## src/rtl/mem_arbiter_s_if.sv

```systemverilog
// Bus bundle between the pipeline (IF and MEM stages), the arbiter and the memory.
interface mem_arbiter_s_if;
   logic        if_req;
   logic [31:0] if_addr;
   logic [31:0] if_rdata;
   logic        if_ready;
   logic        flush;
   logic        d_req;
   logic        d_we;
   logic [31:0] d_addr;
   logic [31:0] d_wdata;
   logic [31:0] d_rdata;
   logic        d_ready;
   logic        stall_if;
   logic        stall_mem;
   logic        m_en;
   logic        m_we;
   logic [31:0] m_addr;
   logic [31:0] m_wdata;
   logic [31:0] m_rdata;
   logic        m_valid;

   // Arbiter view
   modport slave (
      input  if_req, if_addr, flush, d_req, d_we, d_addr, d_wdata, m_rdata, m_valid,
      output if_rdata, if_ready, d_rdata, d_ready, stall_if, stall_mem,
             m_en, m_we, m_addr, m_wdata
   );

   // Pipeline + memory view
   modport master (
      output if_req, if_addr, flush, d_req, d_we, d_addr, d_wdata, m_rdata, m_valid,
      input  if_rdata, if_ready, d_rdata, d_ready, stall_if, stall_mem,
             m_en, m_we, m_addr, m_wdata
   );
endinterface

```

## src/rtl/mem_arbiter_s.sv

```systemverilog
// Single-port memory arbiter: IF vs MEM stage, one outstanding transaction,
// data priority with a starvation limit that guarantees fetch progress.
module mem_arbiter_s #(
   parameter int unsigned STARVE_LIMIT = 4
) (
   input  logic            clk_i,
   input  logic            rst_ni,
   mem_arbiter_s_if.slave  bus
);

   localparam logic [3:0] Limit = 4'(STARVE_LIMIT);

   typedef enum logic [1:0] {StIdle, StBusyI, StBusyD} state_e;

   state_e      state_q, state_d;
   logic [3:0]  starve_q, starve_d;
   logic        drop_q, drop_d;
   logic        m_en_q;
   logic        m_we_q;
   logic [31:0] m_addr_q;
   logic [31:0] m_wdata_q;
   logic [31:0] if_rdata_q;
   logic [31:0] d_rdata_q;

   logic        grant_if, grant_d;
   logic        complete;
   logic        if_done, d_done;
   logic [31:0] d_load_data;

   // m_valid during the issue cycle (or in idle) is not a completion
   assign complete    = (state_q != StIdle) && !m_en_q && bus.m_valid;
   assign d_load_data = m_we_q ? 32'h0 : bus.m_rdata;

   // State register
   always_ff @(posedge clk_i or negedge rst_ni) begin
      if (!rst_ni) state_q <= StIdle;
      else         state_q <= state_d;
   end

   // Grant decision and next state
   always_comb begin
      grant_if = 1'b0;
      grant_d  = 1'b0;
      state_d  = state_q;
      unique case (state_q)
         StIdle: begin
            if (!bus.flush && bus.if_req && (starve_q == Limit)) grant_if = 1'b1;
            else if (bus.d_req)                                   grant_d  = 1'b1;
            else if (!bus.flush && bus.if_req)                    grant_if = 1'b1;
            if (grant_if)     state_d = StBusyI;
            else if (grant_d) state_d = StBusyD;
         end
         StBusyI, StBusyD: begin
            if (complete) state_d = StIdle;
         end
         default: state_d = StIdle;
      endcase
   end

   // Outputs: completion pulses, read data bypass, stalls, memory bus
   always_comb begin
      // A flush in the completion cycle also discards the fetch
      if_done       = (state_q == StBusyI) && complete && !drop_q && !bus.flush;
      d_done        = (state_q == StBusyD) && complete;
      bus.if_ready  = if_done;
      bus.d_ready   = d_done;
      bus.if_rdata  = if_done ? bus.m_rdata : if_rdata_q;
      bus.d_rdata   = d_done ? d_load_data : d_rdata_q;
      bus.stall_if  = bus.if_req & ~if_done;
      bus.stall_mem = bus.d_req & ~d_done;
      bus.m_en      = m_en_q;
      bus.m_we      = m_we_q;
      bus.m_addr    = m_addr_q;
      bus.m_wdata   = m_wdata_q;
   end

   // Starvation counter and drop flag next state
   always_comb begin
      starve_d = starve_q;
      if (grant_if) begin
         starve_d = 4'd0;
      end else if (grant_d) begin
         if (!bus.if_req)             starve_d = 4'd0;
         else if (starve_q != Limit)  starve_d = starve_q + 4'd1;
      end
      drop_d = 1'b0;
      if (state_q == StBusyI && !complete) drop_d = drop_q | bus.flush;
   end

   // Transaction latch, returned data and bookkeeping registers
   always_ff @(posedge clk_i or negedge rst_ni) begin
      if (!rst_ni) begin
         m_en_q     <= 1'b0;
         m_we_q     <= 1'b0;
         m_addr_q   <= 32'h0;
         m_wdata_q  <= 32'h0;
         if_rdata_q <= 32'h0;
         d_rdata_q  <= 32'h0;
         starve_q   <= 4'd0;
         drop_q     <= 1'b0;
      end else begin
         m_en_q   <= grant_if | grant_d;
         starve_q <= starve_d;
         drop_q   <= drop_d;
         if (grant_if) begin
            m_addr_q <= bus.if_addr;
            m_we_q   <= 1'b0;
         end else if (grant_d) begin
            m_addr_q  <= bus.d_addr;
            m_we_q    <= bus.d_we;
            m_wdata_q <= bus.d_wdata;
         end
         if (if_done) if_rdata_q <= bus.m_rdata;
         if (d_done)  d_rdata_q  <= d_load_data;
      end
   end

endmodule

```

## src/flat_wrapper.sv

```systemverilog
// flat-port wrapper written by rule: the top's interface ports become plain ports
module mem_arbiter_s_flat 
#(
   parameter int unsigned STARVE_LIMIT = 4
)
  (clk_i, rst_ni, bus_if_req, bus_if_addr, bus_flush, bus_d_req, bus_d_we, bus_d_addr, bus_d_wdata, bus_m_rdata, bus_m_valid, bus_if_rdata, bus_if_ready, bus_d_rdata, bus_d_ready, bus_stall_if, bus_stall_mem, bus_m_en, bus_m_we, bus_m_addr, bus_m_wdata);
  mem_arbiter_s_if bus_i ();
  input  logic clk_i;
  input  logic rst_ni;
  input wire logic [$bits(bus_i.if_req)-1:0] bus_if_req;
  input wire logic [$bits(bus_i.if_addr)-1:0] bus_if_addr;
  input wire logic [$bits(bus_i.flush)-1:0] bus_flush;
  input wire logic [$bits(bus_i.d_req)-1:0] bus_d_req;
  input wire logic [$bits(bus_i.d_we)-1:0] bus_d_we;
  input wire logic [$bits(bus_i.d_addr)-1:0] bus_d_addr;
  input wire logic [$bits(bus_i.d_wdata)-1:0] bus_d_wdata;
  input wire logic [$bits(bus_i.m_rdata)-1:0] bus_m_rdata;
  input wire logic [$bits(bus_i.m_valid)-1:0] bus_m_valid;
  output wire logic [$bits(bus_i.if_rdata)-1:0] bus_if_rdata;
  output wire logic [$bits(bus_i.if_ready)-1:0] bus_if_ready;
  output wire logic [$bits(bus_i.d_rdata)-1:0] bus_d_rdata;
  output wire logic [$bits(bus_i.d_ready)-1:0] bus_d_ready;
  output wire logic [$bits(bus_i.stall_if)-1:0] bus_stall_if;
  output wire logic [$bits(bus_i.stall_mem)-1:0] bus_stall_mem;
  output wire logic [$bits(bus_i.m_en)-1:0] bus_m_en;
  output wire logic [$bits(bus_i.m_we)-1:0] bus_m_we;
  output wire logic [$bits(bus_i.m_addr)-1:0] bus_m_addr;
  output wire logic [$bits(bus_i.m_wdata)-1:0] bus_m_wdata;
  assign bus_i.if_req = bus_if_req;
  assign bus_i.if_addr = bus_if_addr;
  assign bus_i.flush = bus_flush;
  assign bus_i.d_req = bus_d_req;
  assign bus_i.d_we = bus_d_we;
  assign bus_i.d_addr = bus_d_addr;
  assign bus_i.d_wdata = bus_d_wdata;
  assign bus_i.m_rdata = bus_m_rdata;
  assign bus_i.m_valid = bus_m_valid;
  assign bus_if_rdata = bus_i.if_rdata;
  assign bus_if_ready = bus_i.if_ready;
  assign bus_d_rdata = bus_i.d_rdata;
  assign bus_d_ready = bus_i.d_ready;
  assign bus_stall_if = bus_i.stall_if;
  assign bus_stall_mem = bus_i.stall_mem;
  assign bus_m_en = bus_i.m_en;
  assign bus_m_we = bus_i.m_we;
  assign bus_m_addr = bus_i.m_addr;
  assign bus_m_wdata = bus_i.m_wdata;
  mem_arbiter_s #(.STARVE_LIMIT(STARVE_LIMIT)) u_core (.clk_i(clk_i), .rst_ni(rst_ni), .bus(bus_i));
endmodule
```

## config.mk

```make
export PLATFORM = ihp-sg13g2
export DESIGN_NAME = mem_arbiter_s_flat
export DESIGN_NICKNAME = d
export VERILOG_FILES = /design/src/rtl/mem_arbiter_s_if.sv /design/src/rtl/mem_arbiter_s.sv /design/src/flat_wrapper.sv
export SDC_FILE = /design/constraint.sdc
export NUM_CORES = 1
export LEC_CHECK = 0
export ABC_AREA = 1
export BUFFER_PORTS_ARGS = -buffer_cell sg13g2_buf_2
export CAP_MARGIN = 30
export CORE_ASPECT_RATIO = 0.6
export CORE_UTILIZATION = 49
export DETAILED_ROUTE_END_ITERATION = 8
export PLACE_DENSITY = 0.81
export SYNTH_ARGS = -nofsm -noshare
export SYNTH_HDL_FRONTEND = slang
export SYNTH_SLANG_ARGS = --single-unit
```

## constraint.sdc

```tcl
create_clock -name clk_i -period 1.6 [get_ports clk_i]
set_input_delay 0.08 -clock clk_i [delete_from_list [all_inputs] [get_ports clk_i]]
set_output_delay 0.08 -clock clk_i [all_outputs]
set_load 0.02 [all_outputs]
```

==> results.txt, run 1 <==
outcome -> finished with violations
failing checks -> fanout limit
largest area contributor in the netlist -> dfrbpq_1
max-cap violations -> 0
DP HPWL -> 21300 um
delay-heaviest family, CP -> buffers and inverters
Seq cells post-synth -> 137
setup_tns -> 0 ns
pin count of the biggest net entering global routing -> 17
distinct cell type count after synthesis -> 23
max incr delay on CP -> 0.21 ns
top cell type's share of synthesized area -> 61.3%
final non-filler cell total -> 1021
Worst-Margin Slew -> 0.332 ns
most frequent cells after synthesis -> 137 x dfrbpq_1, 78 x nand2_1, 71 x nand3_1, 64 x mux2_1, 43 x inv_1
io pins -> 269
static leakage -> 501 nW
minimum clock period -> 1.54 ns
number of global-route vias before repair -> 6033
Pins Over Slew Limit -> 0
core region area -> 0.0218 mm^2
Final Wtd Congestion -> 0.601
Setup crit start kind -> register
maximum VDD drop -> 12100 uV
skew final -> 0.00717 ns
Reg2Reg Depth -> 8
Die X-Extent -> 228 um
CP cell instances -> inv_1 -> nor2_2 -> and2_2 -> buf_8 -> buf_2 -> nand3_1 -> o21ai_1 -> buf_2
Final Net Count -> 1149
total power -> 0.0163 W
Die Ht -> 151 um
most common cell in the synthesized netlist -> dfrbpq_1
root buffer cell -> buf_8
Area Growth Syn to Fin -> 55.5%
drt first pass iters -> 5
Starting Density -> 50.2%
Max Fclk -> 650 MHz
WL per Instance -> 32.5 um
CP endpoint kind -> output port
DRC Markers -> 0
H-tree levels -> 5
n_diodes -> 0
Most Frequent Cell on Critical Path -> buf_2
Clock Path Buffers -> 3
DRT antenna net count -> 0
Mapped Cells -> 525
Final Hold Vio Count -> 0
Critical Path AT -> 1.46 ns
register area share after synthesis -> 61.3%
worst skew pair latency -> 0.37 ns
total CTS buffers -> 49
max-fanout violation count -> 1
buffers and inverters on the worst path -> 4
worst setup margin -> 0.0610 ns
layout cell share with drive strength beyond 1 -> 37.3%
PD cells -> 955 mW/mm^2
final worst-path cycle share -> 96.2%
Worst Hold Depth -> 4
Critical-path top delay cell -> dfrbpq_2
Clock transition at path regs -> 0.02 ns
slew margin rel. -> 86.8%
Tot GR Track Use -> 12.5%
final setup vio count -> 0
initial antenna violation count -> 0
CP required -> 1.52 ns
Setup WS pre-CTS -> 0.316 ns
Post-synth top flop -> dfrbpq_1
1st-iter DRT viols -> 509
Synth area leaders -> dfrbpq_1 61%, mux2_1 11%, nand3_1 5.9%
Port Buffers -> 268
DR vias -> 6002
Placed Cells -> 828
Synth Net Count -> 660
clock sinks -> 137
cell row count -> 30
num tapcells -> 0
first-pass GRT wire length -> 48000 um
GRT Residual Overflow -> 0
Levels on crit path -> 8
WS Path Type -> reg -> out
drt total wl -> 33200 um
Vias/cell -> 5.88
Synth warnings -> 1
Post-Syn Area -> 0.0110 mm^2
Die ar. -> 0.0344 mm^2
TritonCTS clock tree -> done
Avg Cell Area, Syn -> 20.9 um^2
HP Class -> in -> reg
worst-path maximum fanout -> 8
==> cell usage in the layout, fill, tap and decap left out, drive strengths merged, types with 18 or more instances in the layout <==
cell	n
buf	388
nor2	18
o21ai	35
dlygate4sd3	130
mux2	64
inv	56
nand2	112
dfrbpq	137
nand3	71
==> repair_timing <==
item,4_1_cts,5_1_grt
pin swaps,1,2
hold endpoints to repair,130,0
setup endpoints to repair,31,62
hold buffers,130,0
resized for setup,3,12
setup buffers,2,4
==> per-stage QoR <==
step / utilization [%] / instance area, um^2 / hold slack (ns)
floorplan: - / 11000 / 0.177
global placement: 60.8 / 13300 / 0.272
detailed placement: 60.8 / 13300 / 0.273
CTS: 77.7 / 17000 / 0.0261
global route: 78.0 / 17000 / 0.0454
finish: 78.0 / 17000 / 0.0356
==> metal layers <==
metal | track usage (%) | wire, um
Metal2 | 33.6 | 17800
Metal4 | 0.701 | 1970
Metal3 | 17.9 | 13500
Metal5 | 0 | 3
==> flip-flops by register name, indices dropped and copies added (netlist names) <==
signal / cells
u_core.d_rdata_q: 32
u_core.bus.m_en: 1
u_core.bus.m_wdata: 32
u_core.drop_q: 1
u_core.bus.m_addr: 32
u_core.if_rdata_q: 32
u_core.starve_q: 4
u_core.bus.m_we: 1
u_core.state_q: 2
==> area by class of cell <==
cell class	count	area, um^2
Multi-Input combinational cell	310	3330
Timing Repair Buffer	469	5130
Clock inverter	9	49.0
Inverter	47	298
Clock buffer	49	1500
Fill cell	727	4800
Sequential cell	137	6710
==> worst register-to-register path, delay by kind of cell, from the launching register on <==
family        cells  stage delay [ns]
buf+inv           3             0.36
flops             1             0.20
simple gates      5             0.73
==> cells by family (layout without fill, tap and decap cells) <==
family,Yosys count,in the layout,share of synthesized area [%]
and+or+nand+nor,207,207,16.3
DFF,137,137,61.3
buffers and inverters,78,574,8.45
muxes,64,64,10.6
AOI/OAI and AO/OA,37,37,3.06
xor gates and xnor gates,2,2,0.265
==> power by group <==
group | total [W] | switching [W] | internal [W]
clock network | 0.00425 | 0.00128 | 0.00298
logic | 0.00474 | 0.00275 | 0.00199
registers | 0.00727 | 0.000519 | 0.00675
total | 0.0163 | 0.00454 | 0.0117
==> worst paths after layout <==
path	to	slack [ns]	start
worst max-delay path	bus_d_rdata[31]	0.06	u_core.state_q[1]
min in group asynchronous	u_core.bus.m_addr[26]	0.14	rst_ni
worst min-delay path	u_core.drop_q	0.04	bus_m_valid
worst max register to register	u_core.bus.m_addr[9]	0.19	u_core.state_q[1]
max in group asynchronous	u_core.bus.m_wdata[26]	1.08	rst_ni
worst min register to register	u_core.d_rdata_q[29]	0.31	u_core.d_rdata_q[29]
No activity file was read; power rests on OpenSTA's default activity.
==> run 2: changes to the inputs <==
--- a/config.mk
+++ b/config.mk
@@ -9,9 +9,9 @@
 export BUFFER_PORTS_ARGS = -buffer_cell sg13g2_buf_2
 export CAP_MARGIN = 30
 export CORE_ASPECT_RATIO = 0.6
-export CORE_UTILIZATION = 49
+export CORE_UTILIZATION = 53
 export DETAILED_ROUTE_END_ITERATION = 8
-export PLACE_DENSITY = 0.81
+export PLACE_DENSITY = 0.87
 export SYNTH_ARGS = -nofsm -noshare
 export SYNTH_HDL_FRONTEND = slang
 export SYNTH_SLANG_ARGS = --single-unit
==> run 2 against run 1 <==
  * The run still ends with fanout limit unresolved
  * Via count increased by 5.0%
  * Cell count up 0.69%
  * Sequential power grew 1%
  * Routed wire length increased by 7.7%
  * Clock skew grew 0.0025 ns
  * Non-clock buffer count up 7
  * Die area decreased by 6.1%
  * Worst setup slack got worse by 0.015 ns
==> results.txt, run 2 (synthesis gave the netlist of run 1 again) <==
Critical-path top delay cell -> dfrbpq_2 (unchanged)
drt first pass iters -> 5 (unchanged)
switching pwr -> 0.00481 W (was 0.00454 W)
clock power share -> 25.2% (was 26.1%)
cell row count -> 29 (was 30)
slew margin rel. -> 89.7% (was 86.8%)
outcome -> finished with violations (unchanged)
Worst-Margin Slew -> 0.259 ns (was 0.332 ns)
Reg power frac -> 43.4% (was 44.7%)
Reg2Reg Depth -> 10 (was 8)
WL per Instance -> 34.8 um (was 32.5 um)
Final Hold Vio Count -> 0 (unchanged)
top layer in use -> Metal5 (unchanged)
io pins -> 269 (unchanged)
num tapcells -> 0 (unchanged)
Clock Path Buffers -> 3 (unchanged)
DP HPWL -> 21900 um (was 21300 um)
WHS -> 0.0574 ns (was 0.0356 ns)
Sw Share -> 28.4% (was 27.9%)
total CTS buffers -> 49 (unchanged)
Worst Hold Depth -> 4 (unchanged)
Clock transition at path regs -> 0.03 ns (was 0.02 ns)
pin count of the biggest net entering global routing -> 17 (unchanged)
most frequent cells in the layout -> 277 x buf_2, 135 x dfrbpq_1, 130 x dlygate4sd3_1 (was 278 x buf_2, 136 x dfrbpq_1, 130 x dlygate4sd3_1)
Placed Cells -> 833 (was 828)
number of global-route vias before repair -> 6338 (was 6033)
GRT Residual Overflow -> 0 (unchanged)
root buffer cell -> buf_8 (unchanged)
CP cell instances -> inv_1 -> nor2_2 -> and2_2 -> buf_4 -> buf_1 -> nand3_1 -> o21ai_1 -> buf_2 (was inv_1 -> nor2_2 -> and2_2 -> buf_8 -> buf_2 -> nand3_1 -> o21ai_1 -> buf_2)
Die X-Extent -> 221 um (was 228 um)
worst skew pair latency -> 0.37 ns (about the same)
DR vias -> 6304 (was 6002)
Final Wtd Congestion -> 0.602 (was 0.601)
initial antenna violation count -> 0 (unchanged)
core region area -> 0.0203 mm^2 (was 0.0218 mm^2)
n_diodes -> 0 (unchanged)
minimum clock period -> 1.55 ns (was 1.54 ns)
WS Path Type -> reg -> out (unchanged)
TritonCTS clock tree -> done (unchanged)
first-pass GRT wire length -> 50900 um (was 48000 um)
Max Fclk -> 644 MHz (was 650 MHz)
total power -> 0.0169 W (was 0.0163 W)
max-cap violations -> 0 (unchanged)
H-tree levels -> 5 (unchanged)
PD cells -> 985 mW/mm^2 (was 955 mW/mm^2)
Metal4 WL -> 2670 um (was 1970 um)
Final Net Count -> 1156 (was 1149)
max-fanout violation count -> 1 (unchanged)
layout cell share with drive strength beyond 1 -> 38.7% (was 37.3%)
DRC Markers -> 0 (unchanged)
static leakage -> 408 nW (was 501 nW)
Die Ht -> 146 um (was 151 um)
final setup vio count -> 0 (unchanged)
Tot GR Track Use -> 14.1% (was 12.5%)
Port Buffers -> 268 (unchanged)
combinational group share of total power -> 31.4% (was 29.2%)
HP Class -> in -> reg (unchanged)
Routed Metal2 length -> 18700 um (was 17800 um)
Setup crit start kind -> register (unchanged)
1st-iter DRT viols -> 593 (was 509)
RSZ-0062 raised after global routing -> true
skew final -> 0.00968 ns (was 0.00717 ns)
maximum VDD drop -> 13100 uV (was 12100 uV)
DRT antenna net count -> 0 (unchanged)
Int Power -> 0.0121 W (was 0.0117 W)
Pins Over Slew Limit -> 0 (unchanged)
Critical Path AT -> 1.47 ns (was 1.46 ns)
Metal3 WL -> 14300 um (was 13500 um)
Starting Density -> 53.9% (was 50.2%)
final non-filler cell total -> 1028 (was 1021)
failing checks -> fanout limit (unchanged)
Vias/cell -> 6.13 (was 5.88)
CP endpoint kind -> output port (unchanged)
worst-path maximum fanout -> 8 (unchanged)
final worst-path cycle share -> 97.1% (was 96.2%)
clock sinks -> 137 (unchanged)
commonest non-fill, non-tap cell in the layout -> buf_2 (unchanged)
Finished Core Util -> 84.8% (was 78.0%)
Area Growth Syn to Fin -> 57.2% (was 55.5%)
CP required -> 1.52 ns (about the same)
max incr delay on CP -> 0.20 ns (was 0.21 ns)
Die ar. -> 0.0323 mm^2 (was 0.0344 mm^2)
drt total wl -> 35700 um (was 33200 um)
## run 2: changes by cell type in the layout (fill, tap and decap cells not counted), sizes merged
cell  before  now
buf      388  395
## run 2: layer usage
metal	GRT usage (%)	vias up
Metal5	0.0217	-
Metal4	0.860	6
Metal3	20.3	398
Metal2	37.1	3069
Metal1	-	2831
## run 2: final timing paths
kind	start	to	slack, ns
min	bus_d_req	u_core.state_q[1]	0.06
max in group asynchronous	rst_ni	u_core.if_rdata_q[3]	1.08
min in group asynchronous	rst_ni	u_core.d_rdata_q[7]	0.15
max	u_core.state_q[1]	bus_d_rdata[30]	0.05
max reg2reg	u_core.starve_q[0]	u_core.bus.m_addr[3]	0.08
min reg2reg	u_core.d_rdata_q[18]	u_core.d_rdata_q[18]	0.32
## run 2: worst max-delay path: cells and delay by family (launching register included)
kind,cells,cell delay (ns)
and+or+nand+nor,3,0.32
DFF,1,0.20
AOI/OAI and AO/OA,1,0.10
buffers and inverters,4,0.49
## run 2: layout make-up
cell class,count,area [um^2]
fillers,565,3100
clock buffers,49,1500
multi-input cells,310,3350
inverters,47,303
flip-flops and latches,137,6720
clock inverters,9,49.0
repair buffers,476,5300
## run 2: what timing repair did
| action | in CTS | in global routing |
|---|---|---|
| pin swaps | 0 | 1 |
| resized for setup | 6 | 40 |
| endpoints found under the setup margin | 42 | 82 |
| setup buffers | 1 | 6 |
| hold endpoints to repair | 130 | 0 |
| hold buffers | 130 | 0 |
## run 2: power groups by stage
stage	sequential (W)	combinational (W)	clock, W
finish	0.00736	0.00532	0.00427
global route	0.00744	0.00564	0.00447
CTS	0.00726	0.00493	0.00422
detailed placement	0.00727	0.00435	0
global placement	0.00721	0.00421	0
floorplan	0.00758	0.00225	0
## run 2: stage by stage
step / worst slack, ns / instance area, um^2 / setup TNS (ns)
6_report: 0.0463 / 17200 / 0
5_1_grt: -0.0579 / 17200 / -0.216
4_1_cts: 0.0159 / 17000 / 0
3_5_place_dp: 0.282 / 13300 / 0
3_3_place_gp: 0.378 / 13300 / 0
2_1_floorplan: 0.525 / 11000 / 0
